[config.mk]
export PLATFORM = ihp-sg13g2
export DESIGN_NAME = cnn_3d_relu_maxpool_flat
export DESIGN_NICKNAME = d
export VERILOG_FILES = /design/src/rtl/cnn_3d_pkg.sv /design/src/rtl/cnn_3d_relu_maxpool_if.sv /design/src/rtl/cnn_3d_idx_counter.sv /design/src/rtl/cnn_3d_relu_maxpool.sv /design/src/flat_wrapper.sv
export SDC_FILE = /design/constraint.sdc
export NUM_CORES = 1
export LEC_CHECK = 0
export ABC_CLOCK_PERIOD_IN_PS = 2100
export BUFFER_PORTS_ARGS = -buffer_cell sg13g2_buf_1
export CORE_MARGIN = 24
export CORE_UTILIZATION = 55
export DETAILED_ROUTE_END_ITERATION = 12
export PLACE_DENSITY = 0.87
export SLEW_MARGIN = 20
export SYNTH_ARGS = -nofsm -noshare
export SYNTH_HDL_FRONTEND = slang
export SYNTH_SLANG_ARGS = --single-unit
[constraint.sdc]
create_clock -name clk -period 2.1 [get_ports clk]
set_clock_uncertainty 0.2 [all_clocks]
set_input_delay 0.21 -clock clk [delete_from_list [all_inputs] [get_ports clk]]
set_output_delay 0.21 -clock clk [all_outputs]
set_load 0.02 [all_outputs]
[src/rtl/cnn_3d_pkg.sv]
// rtl/cnn_3d_pkg.sv - shared types and helpers for the 3D CNN pipeline stages
package cnn_3d_pkg;

    localparam int DATA_W_DEF = 16;

    typedef enum logic [1:0] {
        ST_IDLE,
        ST_STREAM,
        ST_FLUSH,
        ST_DONE
    } state_e;

    // Callers sign-extend into the wide argument and truncate back, so one helper serves any width.
    function automatic logic signed [63:0] relu(input logic signed [63:0] x);
        return x[63] ? 64'sd0 : x;
    endfunction

endpackage

[src/rtl/cnn_3d_relu_maxpool_if.sv]
// rtl/cnn_3d_relu_maxpool_if.sv - input/output sample streams of the ReLU + max-pool stage
interface cnn_3d_relu_maxpool_if #(
    parameter int DATA_W = 16
);
    logic signed [DATA_W-1:0] in_data;
    logic                     in_valid;
    logic                     in_ready;
    logic signed [DATA_W-1:0] out_data;
    logic                     out_valid;
    logic                     out_ready;
    logic                     out_last;

    modport master (
        output in_data, in_valid, out_ready,
        input  in_ready, out_data, out_valid, out_last
    );

    modport slave (
        input  in_data, in_valid, out_ready,
        output in_ready, out_data, out_valid, out_last
    );
endinterface

[src/rtl/cnn_3d_idx_counter.sv]
// rtl/cnn_3d_idx_counter.sv - nested col/row/depth/filter raster counter with last flag
module cnn_3d_idx_counter #(
    parameter int SIZE        = 4,
    parameter int NUM_FILTERS = 3,
    parameter int IDX_W       = $clog2(SIZE),
    parameter int FIL_W       = (NUM_FILTERS > 1) ? $clog2(NUM_FILTERS) : 1
) (
    input  logic             clk,
    input  logic             reset_n,
    input  logic             clear_i,
    input  logic             adv_i,
    output logic [IDX_W-1:0] col_o,
    output logic [IDX_W-1:0] row_o,
    output logic             dep_lsb_o,
    output logic             last_o
);
    logic [IDX_W-1:0] col_q, col_d, row_q, row_d, dep_q, dep_d;
    logic [FIL_W-1:0] fil_q, fil_d;
    logic             col_max, row_max, dep_max, fil_max;

    assign col_max = (col_q == IDX_W'(SIZE - 1));
    assign row_max = (row_q == IDX_W'(SIZE - 1));
    assign dep_max = (dep_q == IDX_W'(SIZE - 1));
    assign fil_max = (fil_q == FIL_W'(NUM_FILTERS - 1));

    always_comb begin
        col_d = col_q;
        row_d = row_q;
        dep_d = dep_q;
        fil_d = fil_q;
        if (clear_i) begin
            col_d = '0;
            row_d = '0;
            dep_d = '0;
            fil_d = '0;
        end else if (adv_i) begin
            col_d = col_max ? '0 : col_q + 1'b1;
            if (col_max) begin
                row_d = row_max ? '0 : row_q + 1'b1;
                if (row_max) begin
                    dep_d = dep_max ? '0 : dep_q + 1'b1;
                    if (dep_max) begin
                        fil_d = fil_max ? '0 : fil_q + 1'b1;
                    end
                end
            end
        end
    end

    always_ff @(posedge clk or negedge reset_n) begin
        if (!reset_n) begin
            col_q <= '0;
            row_q <= '0;
            dep_q <= '0;
            fil_q <= '0;
        end else begin
            col_q <= col_d;
            row_q <= row_d;
            dep_q <= dep_d;
            fil_q <= fil_d;
        end
    end

    assign col_o     = col_q;
    assign row_o     = row_q;
    assign dep_lsb_o = dep_q[0];
    assign last_o    = col_max && row_max && dep_max && fil_max;
endmodule

[src/rtl/cnn_3d_relu_maxpool.sv]
// rtl/cnn_3d_relu_maxpool.sv - ReLU followed by 2x2x2 stride-2 max pooling over raster-ordered result cubes
module cnn_3d_relu_maxpool
    import cnn_3d_pkg::*;
#(
    parameter int IN_SIZE     = 4,
    parameter int NUM_FILTERS = 3,
    parameter int DATA_W      = DATA_W_DEF
) (
    input  logic                  clk,
    input  logic                  reset_n,
    input  logic                  start,
    cnn_3d_relu_maxpool_if.slave  bus,
    output logic                  done
);
    localparam int POOL  = IN_SIZE / 2;
    localparam int IDX_W = (IN_SIZE > 1) ? $clog2(IN_SIZE) : 1;
    localparam int ACC_W = (POOL > 1) ? $clog2(POOL * POOL) : 1;
    localparam int ACC_N = 1 << ACC_W;

    if ((IN_SIZE < 2) || (IN_SIZE % 2 != 0)) begin : g_bad_size
        $error("cnn_3d_relu_maxpool: IN_SIZE must be even and at least 2");
    end

    state_e state_q, state_d;

    logic signed [DATA_W-1:0] acc_q [ACC_N];
    logic signed [DATA_W-1:0] out_data_q;
    logic                     out_valid_q, out_last_q;

    logic [IDX_W-1:0]         col, row;
    logic                     dep_lsb, cnt_last, cnt_clear;
    logic                     in_ready, accept, drain;
    logic                     win_first, win_final;
    logic [ACC_W-1:0]         acc_idx;
    logic signed [DATA_W-1:0] relu_v, acc_cur, max_v;

    cnn_3d_idx_counter #(
        .SIZE        (IN_SIZE),
        .NUM_FILTERS (NUM_FILTERS),
        .IDX_W       (IDX_W)
    ) u_idx (
        .clk       (clk),
        .reset_n   (reset_n),
        .clear_i   (cnt_clear),
        .adv_i     (accept),
        .col_o     (col),
        .row_o     (row),
        .dep_lsb_o (dep_lsb),
        .last_o    (cnt_last)
    );

    assign relu_v    = DATA_W'(relu(64'(bus.in_data)));
    assign acc_idx   = ACC_W'(int'(row >> 1) * POOL + int'(col >> 1));
    assign acc_cur   = acc_q[acc_idx];
    assign max_v     = (relu_v > acc_cur) ? relu_v : acc_cur;
    assign win_first = !dep_lsb && !row[0] && !col[0];
    assign win_final = dep_lsb && row[0] && col[0];
    assign accept    = bus.in_valid && in_ready;
    assign drain     = out_valid_q && bus.out_ready;

    always_comb begin
        state_d   = state_q;
        in_ready  = 1'b0;
        cnt_clear = 1'b0;
        done      = 1'b0;
        unique case (state_q)
            ST_IDLE: begin
                if (start) begin
                    state_d   = ST_STREAM;
                    cnt_clear = 1'b1;
                end
            end
            ST_STREAM: begin
                in_ready = !out_valid_q || bus.out_ready;
                if (accept && cnt_last) begin
                    state_d = ST_FLUSH;
                end
            end
            ST_FLUSH: begin
                if (drain && out_last_q) begin
                    state_d = ST_DONE;
                end
            end
            ST_DONE: begin
                done    = 1'b1;
                state_d = ST_IDLE;
            end
        endcase
    end

    always_ff @(posedge clk or negedge reset_n) begin
        if (!reset_n) begin
            state_q <= ST_IDLE;
        end else begin
            state_q <= state_d;
        end
    end

    // A load always wins over a drain: in_ready guarantees the old output is leaving that cycle.
    always_ff @(posedge clk or negedge reset_n) begin
        if (!reset_n) begin
            for (int i = 0; i < ACC_N; i++) begin
                acc_q[i] <= '0;
            end
            out_data_q  <= '0;
            out_valid_q <= 1'b0;
            out_last_q  <= 1'b0;
        end else begin
            if (accept) begin
                acc_q[acc_idx] <= win_first ? relu_v : max_v;
            end
            if (accept && win_final) begin
                out_data_q  <= max_v;
                out_valid_q <= 1'b1;
                out_last_q  <= cnt_last;
            end else if (drain) begin
                out_valid_q <= 1'b0;
                out_last_q  <= 1'b0;
            end
        end
    end

    assign bus.in_ready  = in_ready;
    assign bus.out_data  = out_data_q;
    assign bus.out_valid = out_valid_q;
    assign bus.out_last  = out_last_q;
endmodule
[src/flat_wrapper.sv]
// flat-port wrapper written by rule: the top's interface ports become plain ports
module cnn_3d_relu_maxpool_flat import cnn_3d_pkg::*;
#(
    parameter int IN_SIZE     = 4,
    parameter int NUM_FILTERS = 3,
    parameter int DATA_W      = DATA_W_DEF
)
  (clk, reset_n, start, done, bus_in_data, bus_in_valid, bus_out_ready, bus_in_ready, bus_out_data, bus_out_valid, bus_out_last);
  cnn_3d_relu_maxpool_if #(.DATA_W(DATA_W)) bus_i ();
  input  logic clk;
  input  logic reset_n;
  input  logic start;
  output logic done;
  input wire logic [$bits(bus_i.in_data)-1:0] bus_in_data;
  input wire logic [$bits(bus_i.in_valid)-1:0] bus_in_valid;
  input wire logic [$bits(bus_i.out_ready)-1:0] bus_out_ready;
  output wire logic [$bits(bus_i.in_ready)-1:0] bus_in_ready;
  output wire logic [$bits(bus_i.out_data)-1:0] bus_out_data;
  output wire logic [$bits(bus_i.out_valid)-1:0] bus_out_valid;
  output wire logic [$bits(bus_i.out_last)-1:0] bus_out_last;
  assign bus_i.in_data = bus_in_data;
  assign bus_i.in_valid = bus_in_valid;
  assign bus_i.out_ready = bus_out_ready;
  assign bus_in_ready = bus_i.in_ready;
  assign bus_out_data = bus_i.out_data;
  assign bus_out_valid = bus_i.out_valid;
  assign bus_out_last = bus_i.out_last;
  cnn_3d_relu_maxpool #(.IN_SIZE(IN_SIZE), .NUM_FILTERS(NUM_FILTERS), .DATA_W(DATA_W)) u_core (.clk(clk), .reset_n(reset_n), .start(start), .bus(bus_i), .done(done));
endmodule
-- After elaboration in Yosys (flattened, before gate mapping)
Cells that the tools add are included.
- word-level logic and storage cells: 97
- register bits after elaboration: 92
- input bits: 21
- output and inout bits: 20
- add/subtract/negate cells: 5
- eq/ne operators: 10
- reductions and logical operators: 28
- muxes and demuxes: 38
- magnitude comparators: 3
- bitwise gates (word level): 1
- operators with widths (kind ; count):
    two-way mux 16 bit ; 5
    bitwise mux 64 bit ; 1
    two-way mux 2 bit ; 21
    binary-select mux 16 bit (select 2 bit) ; 1
    demux 16 bit (select 2 bit) ; 1
    > comparator 16 bit ; 1
    two-way mux 15 bit ; 1
    logical AND 1 bit ; 13
    equality test 2 bit (second input constant) ; 6
    nonzero test 2 bit ; 5
    adder 2 x 1 -> 2 bit (second input constant) ; 4
    one-hot mux 2 bit (4 select lines) ; 1
    two-way mux 1 bit ; 7
    AND reduction 3 bit ; 2
    zero test 1 bit ; 4
    inequality test 2 x 1 -> 1 bit (second input constant) ; 2
    AND reduction 4 bit ; 1
    greater-or-equal comparator 3 bit (second input constant) ; 1
    < comparator 3 x 1 -> 1 bit (second input constant) ; 1
    NOT 2 -> 3 bit ; 1
    adder 2 x 1 -> 2 bit ; 1
    equality test 2 x 1 -> 1 bit (second input constant) ; 1
    zero test 2 bit ; 1
    inequality test 2 bit (second input constant) ; 1
    other kinds (2) ; 2

-- Longest topological paths before layout
Gate-level depths: netlist of the first run.
- depth in word-level cells: 9
- depth in mapped cells: 15
- depth with buffers taken out: 8

-- Cells and area by module
From an unflattened synthesis of the first run, not the netlist that was laid out.
- cell total of the unflattened synthesis: 676
- area total of the unflattened synthesis: 10960.6 sq um
- modules (own cells, without submodules) (module ; instances ; seq. area each (sq um) ; area an instance (sq um) ; cells an instance):
    cnn_3d_relu_maxpool ; 1 ; 3870.1 ; 10269.4 ; 638
    cnn_3d_idx_counter ; 1 ; 391.9 ; 691.3 ; 38

-- Worst setup path before layout of the first run
No wires, ideal clock.
- path type: flip-flop to flip-flop
- start point: reg u_core.u_idx.row_q[1] (netlist: u_core.u_idx.row_o[1])
- end point: reg u_core.acc_q[14] (netlist bit)
- buffers on the path: 6
- data required time: 1.775 ns
- arrival time: 1.793 ns
- period minus slack after synthesis: 2.118 ns
- path slack: -0.018 ns
- setup time: 0.125 ns
- cell stages (with the launch flop): 15
- cell sequence: dfrbpq_1 -> buf_8 -> mux4_1 -> and2_1 -> nor4_1 -> and2_1 -> buf_2 -> nand4_1 -> buf_4 -> o21ai_1 -> buf_2 -> buf_8 -> buf_8 -> or4_1 -> nand3_1
- word-level cells in the longest chain between the ends: 9
- elaborated cells on any way between the ends: 14
- those cells by class: 1 x add/sub; 3 x order compare; 8 x mux; 1 x bitwise; 1 x reduce/logical
- ends and longest elaborated chain (what ; RTL line ; source):
    start: declaration ; cnn_3d_idx_counter.sv:17 ; logic [IDX_W-1:0] col_q, col_d, row_q, row_d, dep_q, dep_d;
    start signal: assignment ; cnn_3d_idx_counter.sv:58 ; row_q <= row_d;
    adder 2 x 1 -> 2 bit (*) ; cnn_3d_relu_maxpool.sv:53 ; assign acc_idx = ACC_W'(int'(row >> 1) * POOL + int'(col >> 1));
    NOT 2 -> 3 bit (*) ; cnn_3d_relu_maxpool.sv:54, cnn_3d_relu_maxpool.sv:110 ;
    binary-select mux 16 bit (select 2 bit) ; cnn_3d_relu_maxpool.sv:54 ; assign acc_cur = acc_q[acc_idx];
    two-way mux 16 bit (not written as such) (2 in a row) ; cnn_3d_relu_maxpool.sv:54 ;
    > comparator 16 bit ; cnn_3d_relu_maxpool.sv:55 ; assign max_v = (relu_v > acc_cur) ? relu_v : acc_cur;
    two-way mux 16 bit ; cnn_3d_relu_maxpool.sv:55 ;
    two-way mux 16 bit ; cnn_3d_relu_maxpool.sv:110 ; acc_q[acc_idx] <= win_first ? relu_v : max_v;
    bitwise mux 64 bit (*) ; cnn_3d_relu_maxpool.sv:110 ;
    end signal: indexed assignment ; cnn_3d_relu_maxpool.sv:110 ;
    end: declaration ; cnn_3d_relu_maxpool.sv:26 ; logic signed [DATA_W-1:0] acc_q [ACC_N];
Every way passes the cells marked *; elsewhere a longest branch is shown, timed or not. The select of a mux whose other input is x is not followed.
A chain may end at the register's enable or synchronous reset.

-- Worst setup path after layout of the first run
- start point: reg u_core.u_idx.row_q[1] (netlist: u_core.u_idx.row_o[1])
- end point: reg u_core.acc_q[37] (netlist bit)
Same word-level chain as after synthesis.

==> results of run 1 <==
how the worst max path moves through the flow:
stage / from / to / cells past startpoint
3_3_place_gp: u_core.u_idx.row_o[1] / u_core.acc_q[51] / 13
2_1_floorplan: u_core.u_idx.row_o[1] / u_core.acc_q[14] / 13
4_1_cts: u_core.u_idx.row_o[1] / u_core.acc_q[28] / 13
3_5_place_dp: u_core.u_idx.col_o[1] / u_core.acc_q[0] / 14
5_1_grt: u_core.u_idx.row_o[1] / u_core.acc_q[37] / 15
6_report: u_core.u_idx.row_o[1] / u_core.acc_q[37] / 15
layout make-up:
type                       instances  area share, %
clock buffer                      17           4.69
clock inverter                     9          0.307
inverter                          35           1.19
multi-input combinational        617           42.1
sequential                        87           26.7
tie                                1         0.0454
timing repair buffer             303           24.9
where the power goes:
group	switching [uW]	internal (uW)
combinational	215	204
clock	607	1150
sequential	0.914	2200
total	824	3550
critical path, delay by kind of cell, from the launching register on:
family / cells / cell delay, ns
flops: 1 / 0.21
buf+inv: 7 / 0.66
simple gates: 3 / 0.45
mux: 1 / 0.29
compound gates: 4 / 0.54
sequential cells by signal, indices dropped and copies added, names as in the netlist:
| signal | flops |
|---|---|
| u_core.bus.out_valid | 1 |
| u_core.u_idx.col_o | 2 |
| u_core.u_idx.row_o | 2 |
| u_core.u_idx.dep_q | 2 |
| u_core.bus.out_data | 15 |
| u_core.acc_q | 60 |
| u_core.u_idx.fil_q | 2 |
| u_core.bus.out_last | 1 |
| u_core.state_q | 2 |
what timing repair did:
action	4_1_cts	5_1_grt
hold endpoints to repair	3	0
hold buffers	2	0
pin swaps	68	79
resized for setup	68	85
cloned	0	0
setup buffers	23	32
setup endpoints to repair	74	74
cell families after synthesis:
family	after synthesis	synth area share, %
AO/OA/AOI/OAI	150	12.6
AND/OR/NAND/NOR	428	33.3
buffers and inverters	139	10.4
flip-flops	87	35.3
XOR/XNOR	7	0.842
other	1	0.0601
multiplexers	32	7.45
stage by stage:
step                TNS (ns)  setup slack, ns  hold WS (ns)  instance area (um^2)  power (uW)
detailed placement    -22.31           -0.451        0.0863                 13500        2480
CTS                    -4.54           -0.101        0.0232                 15100        4240
finish                -23.54           -0.428        0.0663                 16000        4380
global route          -25.25           -0.483        0.0413                 16000        4440
floorplan                  0           0.0255        0.0798                 12100        2360
global placement       -5.67           -0.149        0.0819                 13500        2480
per-layer routing:
metal | global-route usage, % | wire length, um
Metal4 | 3.20 | 9690
Metal2 | 30.3 | 18000
Metal5 | 0.0181 | 223
Metal3 | 16.5 | 16600
synthesized netlist by cell type, drive strengths merged, types with 5 or more instances:
library cell	instances
or3	13
a21oi	12
nor3	27
mux2	16
or4	60
and2	12
a221oi	20
nor4	19
nand3	73
a22oi	17
nor2	93
mux4	16
inv	35
nor2b	5
nand2	84
o21ai	97
buf	104
nand2b	27
dfrbpq	87
==> results.json, run 1 <==
{
  "worstPathCellList": "buf_2, buf_8, mux4_1, buf_1, o21ai_1, and2_2, and2_1, a21o_1, a221oi_1, buf_8, buf_16, buf_16, buf_8, o21ai_1, nand3_1",
  "regArea_um2": 4270,
  "p_leak_uw": 0.530,
  "grt_pass1_vias": 7392,
  "failed_checks": "max-fanout violations, negative setup slack",
  "syn_inst": 844,
  "fin_cells": 1069,
  "cts_sinks": 87,
  "die_h_um": 196,
  "setup_viol": 76,
  "drt-pass1-iter-count": 5,
  "yosysTopAreaCell": "dfrbpq_1",
  "synth_cell_types": 34,
  "relSlewSlack_pct": 78.3,
  "cts_root_buf": "buf_8",
  "diodes": 0,
  "cpMaxStageDelayCell": "mux4_1",
  "avgRoutedWirePerCell_um": 41.6,
  "reg2reg_from": "u_core.u_idx.row_o[1]",
  "grt_pass1_wl_um": 53800,
  "gp_congestion": 0.530,
  "synth.cell_area_um2": 12100,
  "finalMaxSlewViolations": 0,
  "synth_top_area_share_pct": 35.3,
  "path_clk_slew_ns": 0.03,
  "antenna_found_initial": 0,
  "die-area_um2": 38500,
  "avgSynthCellArea_um2": 14.3,
  "numCtsBuffers": 17,
  "via_count": 8919,
  "r2r_setup_slack_ns": -0.43,
  "htreeDepth": 4,
  "die_w_um": 196,
  "critPathLaunchType": "flip-flop",
  "cts.path.max_buffers": 2,
  "area_delta_synth_final_pct": 32.3,
  "critPathRequiredTime_ns": 2.04,
  "post-route-util_pct": 75.2,
  "multi_input_area_um2": 6730,
  "vdd_ir_drop_max_mv": 9.40,
  "drcViolationCount": 0,
  "ys_seq_area_share_pct": 35.3,
  "status": "complete, but fails checks",
  "final_nets": 1083,
  "nWellTaps": 0,
  "globalRouteTotalUtil_pct": 12.0,
  "dp.cells": 1003,
  "endpoint_kind": "flip-flop",
  "period_needed_ns": 2.53,
  "rsz0062_at_grt": "true",
  "worstMarginPinSlew_ns": 0.544,
  "io_pins": 41,
  "period_share_pct": 120,
  "ys_ff_latch": 87,
  "grt_max_degree": 17,
  "drive_above_1_share_pct": 15.1,
  "ys_warn_count": 1,
  "clock_latency_ns": 0.30,
  "crit_type": "reg2reg",
  "finalWirelength_um": 44500,
  "ant_nets": 0,
  "cp_max_fo": 7,
  "initial_utilization_pct": 56.9,
  "hold_viol_final": 0,
  "crit_arrival_ns": 2.47,
  "port-buffer-count": 39,
  "coreArea_um2": 21200,
  "drt_iter0_drc": 1527,
  "dp_hpwl_um": 21200,
  "drv_fanout": 1,
  "synthTopCellsByArea": "dfrbpq_1, o21ai_1, or4_1",
  "r2r_cells": 15,
  "fillers": 644,
  "cp_slowest_stage_delay_ns": 0.29,
  "finalWorstSetupSlack_ns": -0.428,
  "syn-num-nets": 865,
  "fmax_mhz": 395,
  "min_path_type": "in2async",
  "num_rows": 38,
  "layout_common_cells": "buf_1, o21ai_1, nor2_1",
  "power_density_nw_per_um2": 274,
  "regToRegEndpoint": "u_core.acc_q[37]",
  "grt.overflow.total": 0,
  "drv_cap": 0,
  "synth_ff_type": "dfrbpq_1",
  "layout_commonest_cell": "buf_1",
  "tritoncts": "done",
  "path_common_cell": "buf_8",
  "viasPerCell": 8.34
}
Note: power is estimated with default switching activity, not from simulation.
==> run 2, diff against run 1 <==
Settings changed: ABC_CLOCK_PERIOD_IN_PS 2100 to 2400, MAX_ROUTING_LAYER set to Metal4, PLACE_DENSITY 0.87 to 0.84, SETUP_SLACK_MARGIN set to 0.05.
Clock period 2.1 ns to 2.4 ns, I/O delays scaled along.
==> run 2 against run 1 <==
  * Highest routed layer is now Metal4
  * Routed wire length fell by 31%
  * The flow still finishes with violations (max-fanout violations, negative setup slack)
  * Largest power group unchanged
  * Sequential share of layout area is 2.4 points higher
  * Largest cell class unchanged
  * Sequential power is 13% lower
==> results.json, run 2 (synthesized netlist as in run 1, its figures left out) <==
{
  "status": "complete, but fails checks",
  "failed_checks": "max-fanout violations, negative setup slack",
  "die_w_um": 196,
  "finalWorstSetupSlack_ns": -0.175,
  "tritoncts": "done",
  "reg2reg_from": "u_core.u_idx.row_o[1]",
  "cts.path.max_buffers": 2,
  "regToRegEndpoint": "u_core.acc_q[5]",
  "p_leak_uw": 0.546,
  "initial_utilization_pct": 56.9,
  "critPathRequiredTime_ns": 2.35,
  "nWellTaps": 0,
  "largest_register_ff_count": 60,
  "globalRouteTotalUtil_pct": 12.3,
  "r2r_cells": 15,
  "layout_common_cells": "buf_1, o21ai_1, nor2_1",
  "min_path_type": "in2reg",
  "tns_ns": -5.25,
  "antenna_found_initial": 0,
  "relSlewSlack_pct": 80.3,
  "drive_above_1_share_pct": 9.42,
  "layout_commonest_cell": "buf_1",
  "die-area_um2": 38500,
  "grt.overflow.total": 0,
  "area_delta_synth_final_pct": 21.3,
  "drcViolationCount": 0,
  "port-buffer-count": 39,
  "vdd_ir_drop_max_mv": 3.33,
  "viasPerCell": 7.41,
  "crit_arrival_ns": 2.53,
  "avgRoutedWirePerCell_um": 30.2,
  "r2r_setup_slack_ns": -0.18,
  "worstMarginPinSlew_ns": 0.494,
  "hold_viol_final": 0,
  "num_rows": 38,
  "grt_max_degree": 17,
  "critPathLaunchType": "flip-flop",
  "gp_congestion": 0.648,
  "grt_pass1_wl_um": 41000,
  "drt_iter0_drc": 758,
  "clock_latency_ns": 0.30,
  "hp-start": "bus_in_data[1]",
  "fin_cells": 1019,
  "cts_sinks": 87,
  "cpMaxStageDelayCell": "mux4_1",
  "fillers": 878,
  "cp_max_fo": 8,
  "worstPathCellList": "buf_8, mux4_1, nor3_2, a221oi_1, nor4_2, buf_1, nand4_1, buf_1, o21ai_1, buf_2, buf_16, buf_2, buf_8, or4_1, nand3_1",
  "fmax_mhz": 388,
  "grt_pass1_vias": 6472,
  "period_needed_ns": 2.58,
  "cp_slowest_stage_delay_ns": 0.31,
  "setup_viol": 56,
  "place_area_um2": 12800,
  "endpoint_kind": "flip-flop",
  "coreArea_um2": 21200,
  "final_nets": 1033,
  "finalWirelength_um": 30800,
  "regMostFlops": "u_core.acc_q",
  "dp_slack_ns": -0.147,
  "critPathLaunch": "u_core.u_idx.row_o[1]",
  "numCtsBuffers": 17,
  "dp_hpwl_um": 20000,
  "endpoint": "u_core.acc_q[5]",
  "crit_type": "reg2reg",
  "drv_cap": 0,
  "io_pins": 41,
  "dp.cells": 961,
  "via_count": 7547,
  "ant_nets": 0,
  "drv_fanout": 1,
  "post-route-util_pct": 69.0,
  "finalMaxSlewViolations": 0,
  "diodes": 0,
  "period_share_pct": 107,
  "htreeDepth": 4,
  "rsz0062_at_grt": "true",
  "die_h_um": 196,
  "power_density_nw_per_um2": 252,
  "cts_root_buf": "buf_8",
  "path_clk_slew_ns": 0.03,
  "drt-pass1-iter-count": 5,
  "stdcell_area_um2": 14600
}
[run 2: cell count changes in the layout (fill, tap and decap cells not counted), sizes merged]
cell	previous run	this run
buf	318	268
[run 2: worst min-delay path by stage]
stage / end / slack [ns] / depth (start not counted)
finish: u_core.bus.out_data[1] / 0.04 / 5
global route: u_core.bus.out_data[1] / 0.02 / 5
CTS: u_core.bus.out_data[1] / 0.01 / 5
detailed placement: u_core.bus.out_data[0] / 0.09 / 2
global placement: u_core.bus.out_data[0] / 0.08 / 2
floorplan: u_core.acc_q[28] / 0.08 / 2
[run 2: through the flow]
step                total power [uW]  hold slack, ns
floorplan                       2060          0.0798
global placement                2120          0.0824
detailed placement              2130          0.0872
CTS                             3600          0.0104
global route                    3780          0.0236
finish                          3690          0.0379
[run 2: timing repair]
item	in CTS	in global routing
setup buffers	13	22
endpoints found under the setup margin	60	74
pin swaps	3	80
hold endpoints to repair	2	0
gates resized for setup	15	84
hold buffers	2	0
[run 2: final cells by class]
class	count	area [um^2]	share of cell area (%)
Multi-Input combinational cell	617	6590	45.0
Inverter	35	192	1.31
Timing Repair Buffer	253	2790	19.0
Sequential cell	87	4270	29.1
Clock inverter	9	49.0	0.334
Clock buffer	17	749	5.12
Tie cell	1	7.26	0.0496
[run 2: layer usage]
layer   vias up  track usage, %  wire length [um]
Metal5        -               -                 0
Metal4        0           0.171              3950
Metal3      647            14.0             12900
Metal2     3470            22.2             13900
Metal1     3430               -                 -
[run 2: critical path: cells and delay by family (launching register included)]
kind,cells,cell delay (ns)
mux,1,0.31
flops,1,0.23
compound gates,2,0.27
simple gates,5,0.69
buf+inv,7,0.72
[run 2: power by group]
part           switching, uW  internal (uW)
combinational            153            126
clock                    479           1010
sequential             0.708           1920
total                    633           3060
==> run 3, diff against run 2 <==
Settings changed: SETUP_SLACK_MARGIN 0.05 to 0.2.
==> run 3 against run 2 <==
  * Critical endpoint is now u_core.bus.out_data[8]
  * Register-to-register slack lost 0.06 ns
  * Non-clock buffer count rose by 37
  * Clock-buffer cell count stayed put
  * Design area up 6.0%
  * Global-route usage up 2.3 points
  * Critical path type unchanged
  * Sequential share of layout area is 1.6 points lower
  * Setup slack worse by 0.055 ns
  * Largest power group unchanged
  * Clock power hardly changed
  * Die area did not move
  * Sequential power barely moved
  * The run still ends with max-fanout violations, negative setup slack unresolved
  * First-iteration DRC count grew 44%
  * Maximum frequency is 2.1% lower
==> results.json, run 3 (synthesized netlist as in run 1, its figures left out) <==
{
  "die_h_um": 196,
  "endpoint_kind": "flip-flop",
  "finalWirelength_um": 39800,
  "critPathRequiredTime_ns": 2.38,
  "p_leak_uw": 0.528,
  "num_rows": 38,
  "cp.depth": 22,
  "gp_congestion": 0.648,
  "area_delta_synth_final_pct": 28.5,
  "power_density_nw_per_um2": 243,
  "wl_metal2_um": 16500,
  "drv_fanout": 1,
  "dp_hpwl_um": 20000,
  "relSlewSlack_pct": 79.1,
  "initial_utilization_pct": 56.9,
  "path_common_cell": "buf_1",
  "min_path_type": "in2reg",
  "tritoncts": "done",
  "viasPerCell": 8.11,
  "vdd_ir_drop_max_mv": 5.68,
  "worstPathCellList": "buf_8, mux4_1, buf_2, buf_1, buf_1, buf_1, buf_1, buf_1, buf_2, buf_2, buf_1, buf_1, buf_1, buf_1, buf_1, buf_1, buf_1, buf_1, o21ai_1, a221oi_1, nor4_1, a22oi_1",
  "fin_cells": 1056,
  "globalRouteTotalUtil_pct": 14.6,
  "layout_commonest_cell": "buf_1",
  "min_path_cells": 5,
  "path_clk_slew_ns": 0.03,
  "status": "complete, but fails checks",
  "rsz0062_at_grt": "true",
  "regMostFlops": "u_core.acc_q",
  "wl_metal3_um": 15300,
  "finalWorstSetupSlack_ns": -0.230,
  "cts.path.max_buffers": 2,
  "worstMarginPinSlew_ns": 0.523,
  "nWellTaps": 0,
  "diodes": 0,
  "grt.overflow.total": 0,
  "cts_root_buf": "buf_8",
  "fmax_mhz": 380,
  "grt_pass1_vias": 7040,
  "final_nets": 1070,
  "critPathLaunchType": "flip-flop",
  "cp_top_family": "buffers and inverters",
  "drt_iter0_drc": 1090,
  "grt_max_degree": 17,
  "grt_pass1_wl_um": 47900,
  "dr_wl_metal4_um": 7990,
  "drt-pass1-iter-count": 6,
  "hp-start": "bus_in_data[1]",
  "setup_viol": 74,
  "antenna_found_initial": 0,
  "dp_slack_ns": -0.147,
  "avgRoutedWirePerCell_um": 37.7,
  "coreArea_um2": 21200,
  "port-buffer-count": 39,
  "drive_above_1_share_pct": 13.1,
  "die-area_um2": 38500,
  "failed_checks": "max-fanout violations, negative setup slack",
  "drv_cap": 0,
  "hold_viol_final": 0,
  "finalMaxSlewViolations": 0,
  "dp.cells": 961,
  "cpMaxStageDelayCell": "mux4_1",
  "crit_arrival_ns": 2.61,
  "r2r_cells": 22,
  "io_pins": 41,
  "crit_type": "reg2reg",
  "critPathLaunch": "u_core.u_idx.row_o[1]",
  "cp_num_buf_inv": 17,
  "reg2reg_from": "u_core.u_idx.row_o[1]",
  "cp_slowest_stage_delay_ns": 0.29,
  "cp_max_fo": 5,
  "htreeDepth": 4,
  "ant_nets": 0,
  "period_needed_ns": 2.63,
  "period_share_pct": 110,
  "die_w_um": 196,
  "finalHoldWorstSlack_ns": 0.0881,
  "largest_register_ff_count": 60,
  "cts_sinks": 87,
  "drcViolationCount": 0,
  "via_count": 8563,
  "numCtsBuffers": 17,
  "clock_latency_ns": 0.31,
  "layout_common_cells": "buf_1, o21ai_1, dfrbpq_1"
}
[run 3: power breakdown]
part	internal [uW]	switching, uW
Clock	1010	509
Sequential	1920	0.789
Combinational	156	179
Total	3090	689
[run 3: timing repair]
action,CTS,global route
hold endpoints to repair,2,0
endpoints found under the setup margin,74,74
setup buffers,52,15
resized for setup,81,84
pin swaps,24,103
hold buffers,2,0
[run 3: cell type report]
type                    count  area, um^2
flip-flops and latches     87        4270
clock inverters             9        49.0
multi-input cells         617        6760
repair buffers            290        3500
clock buffers              17         749
fillers                   741        5720
tie cells                   1        7.26
inverters                  35         194
[run 3: per-layer routing]
metal / vias up / share of wire [%] / global-route usage (%)
Metal5: - / 0 / -
Metal2: 3937 / 41 / 27.0
Metal3: 1120 / 39 / 15.2
Metal4: 0 / 20 / 1.26
Metal1: 3506 / - / -
[run 3: final timing paths]
kind	end	slack, ns
min in group asynchronous	u_core.acc_q[49]	0.12
max in group asynchronous	u_core.acc_q[61]	1.27
hold / removal	u_core.bus.out_data[1]	0.09
hold reg to reg	u_core.bus.out_data[12]	0.10
setup reg to reg	u_core.bus.out_data[8]	-0.23
setup / recovery	u_core.bus.out_data[8]	-0.23
[run 3: metrics by stage]
stage                     TNS (ns)  instance area, um^2  utilization (%)  total power (uW)
after CTS                        0                14500             68.4              3640
after detailed placement     -3.33                12800             60.3              2130
after global placement      -0.266                12800             60.2              2120
after floorplan                  0                12100                -              2060
after global routing        -11.77                15500             73.1              3840
final                        -8.54                15500             73.1              3780
[run 3: worst min-delay path, delay by kind of cell]
kind	cells	cell delay (ns)
and+or+nand+nor	2	0.12
buffers and inverters	2	0.13
AOI/OAI and AO/OA	1	0.05
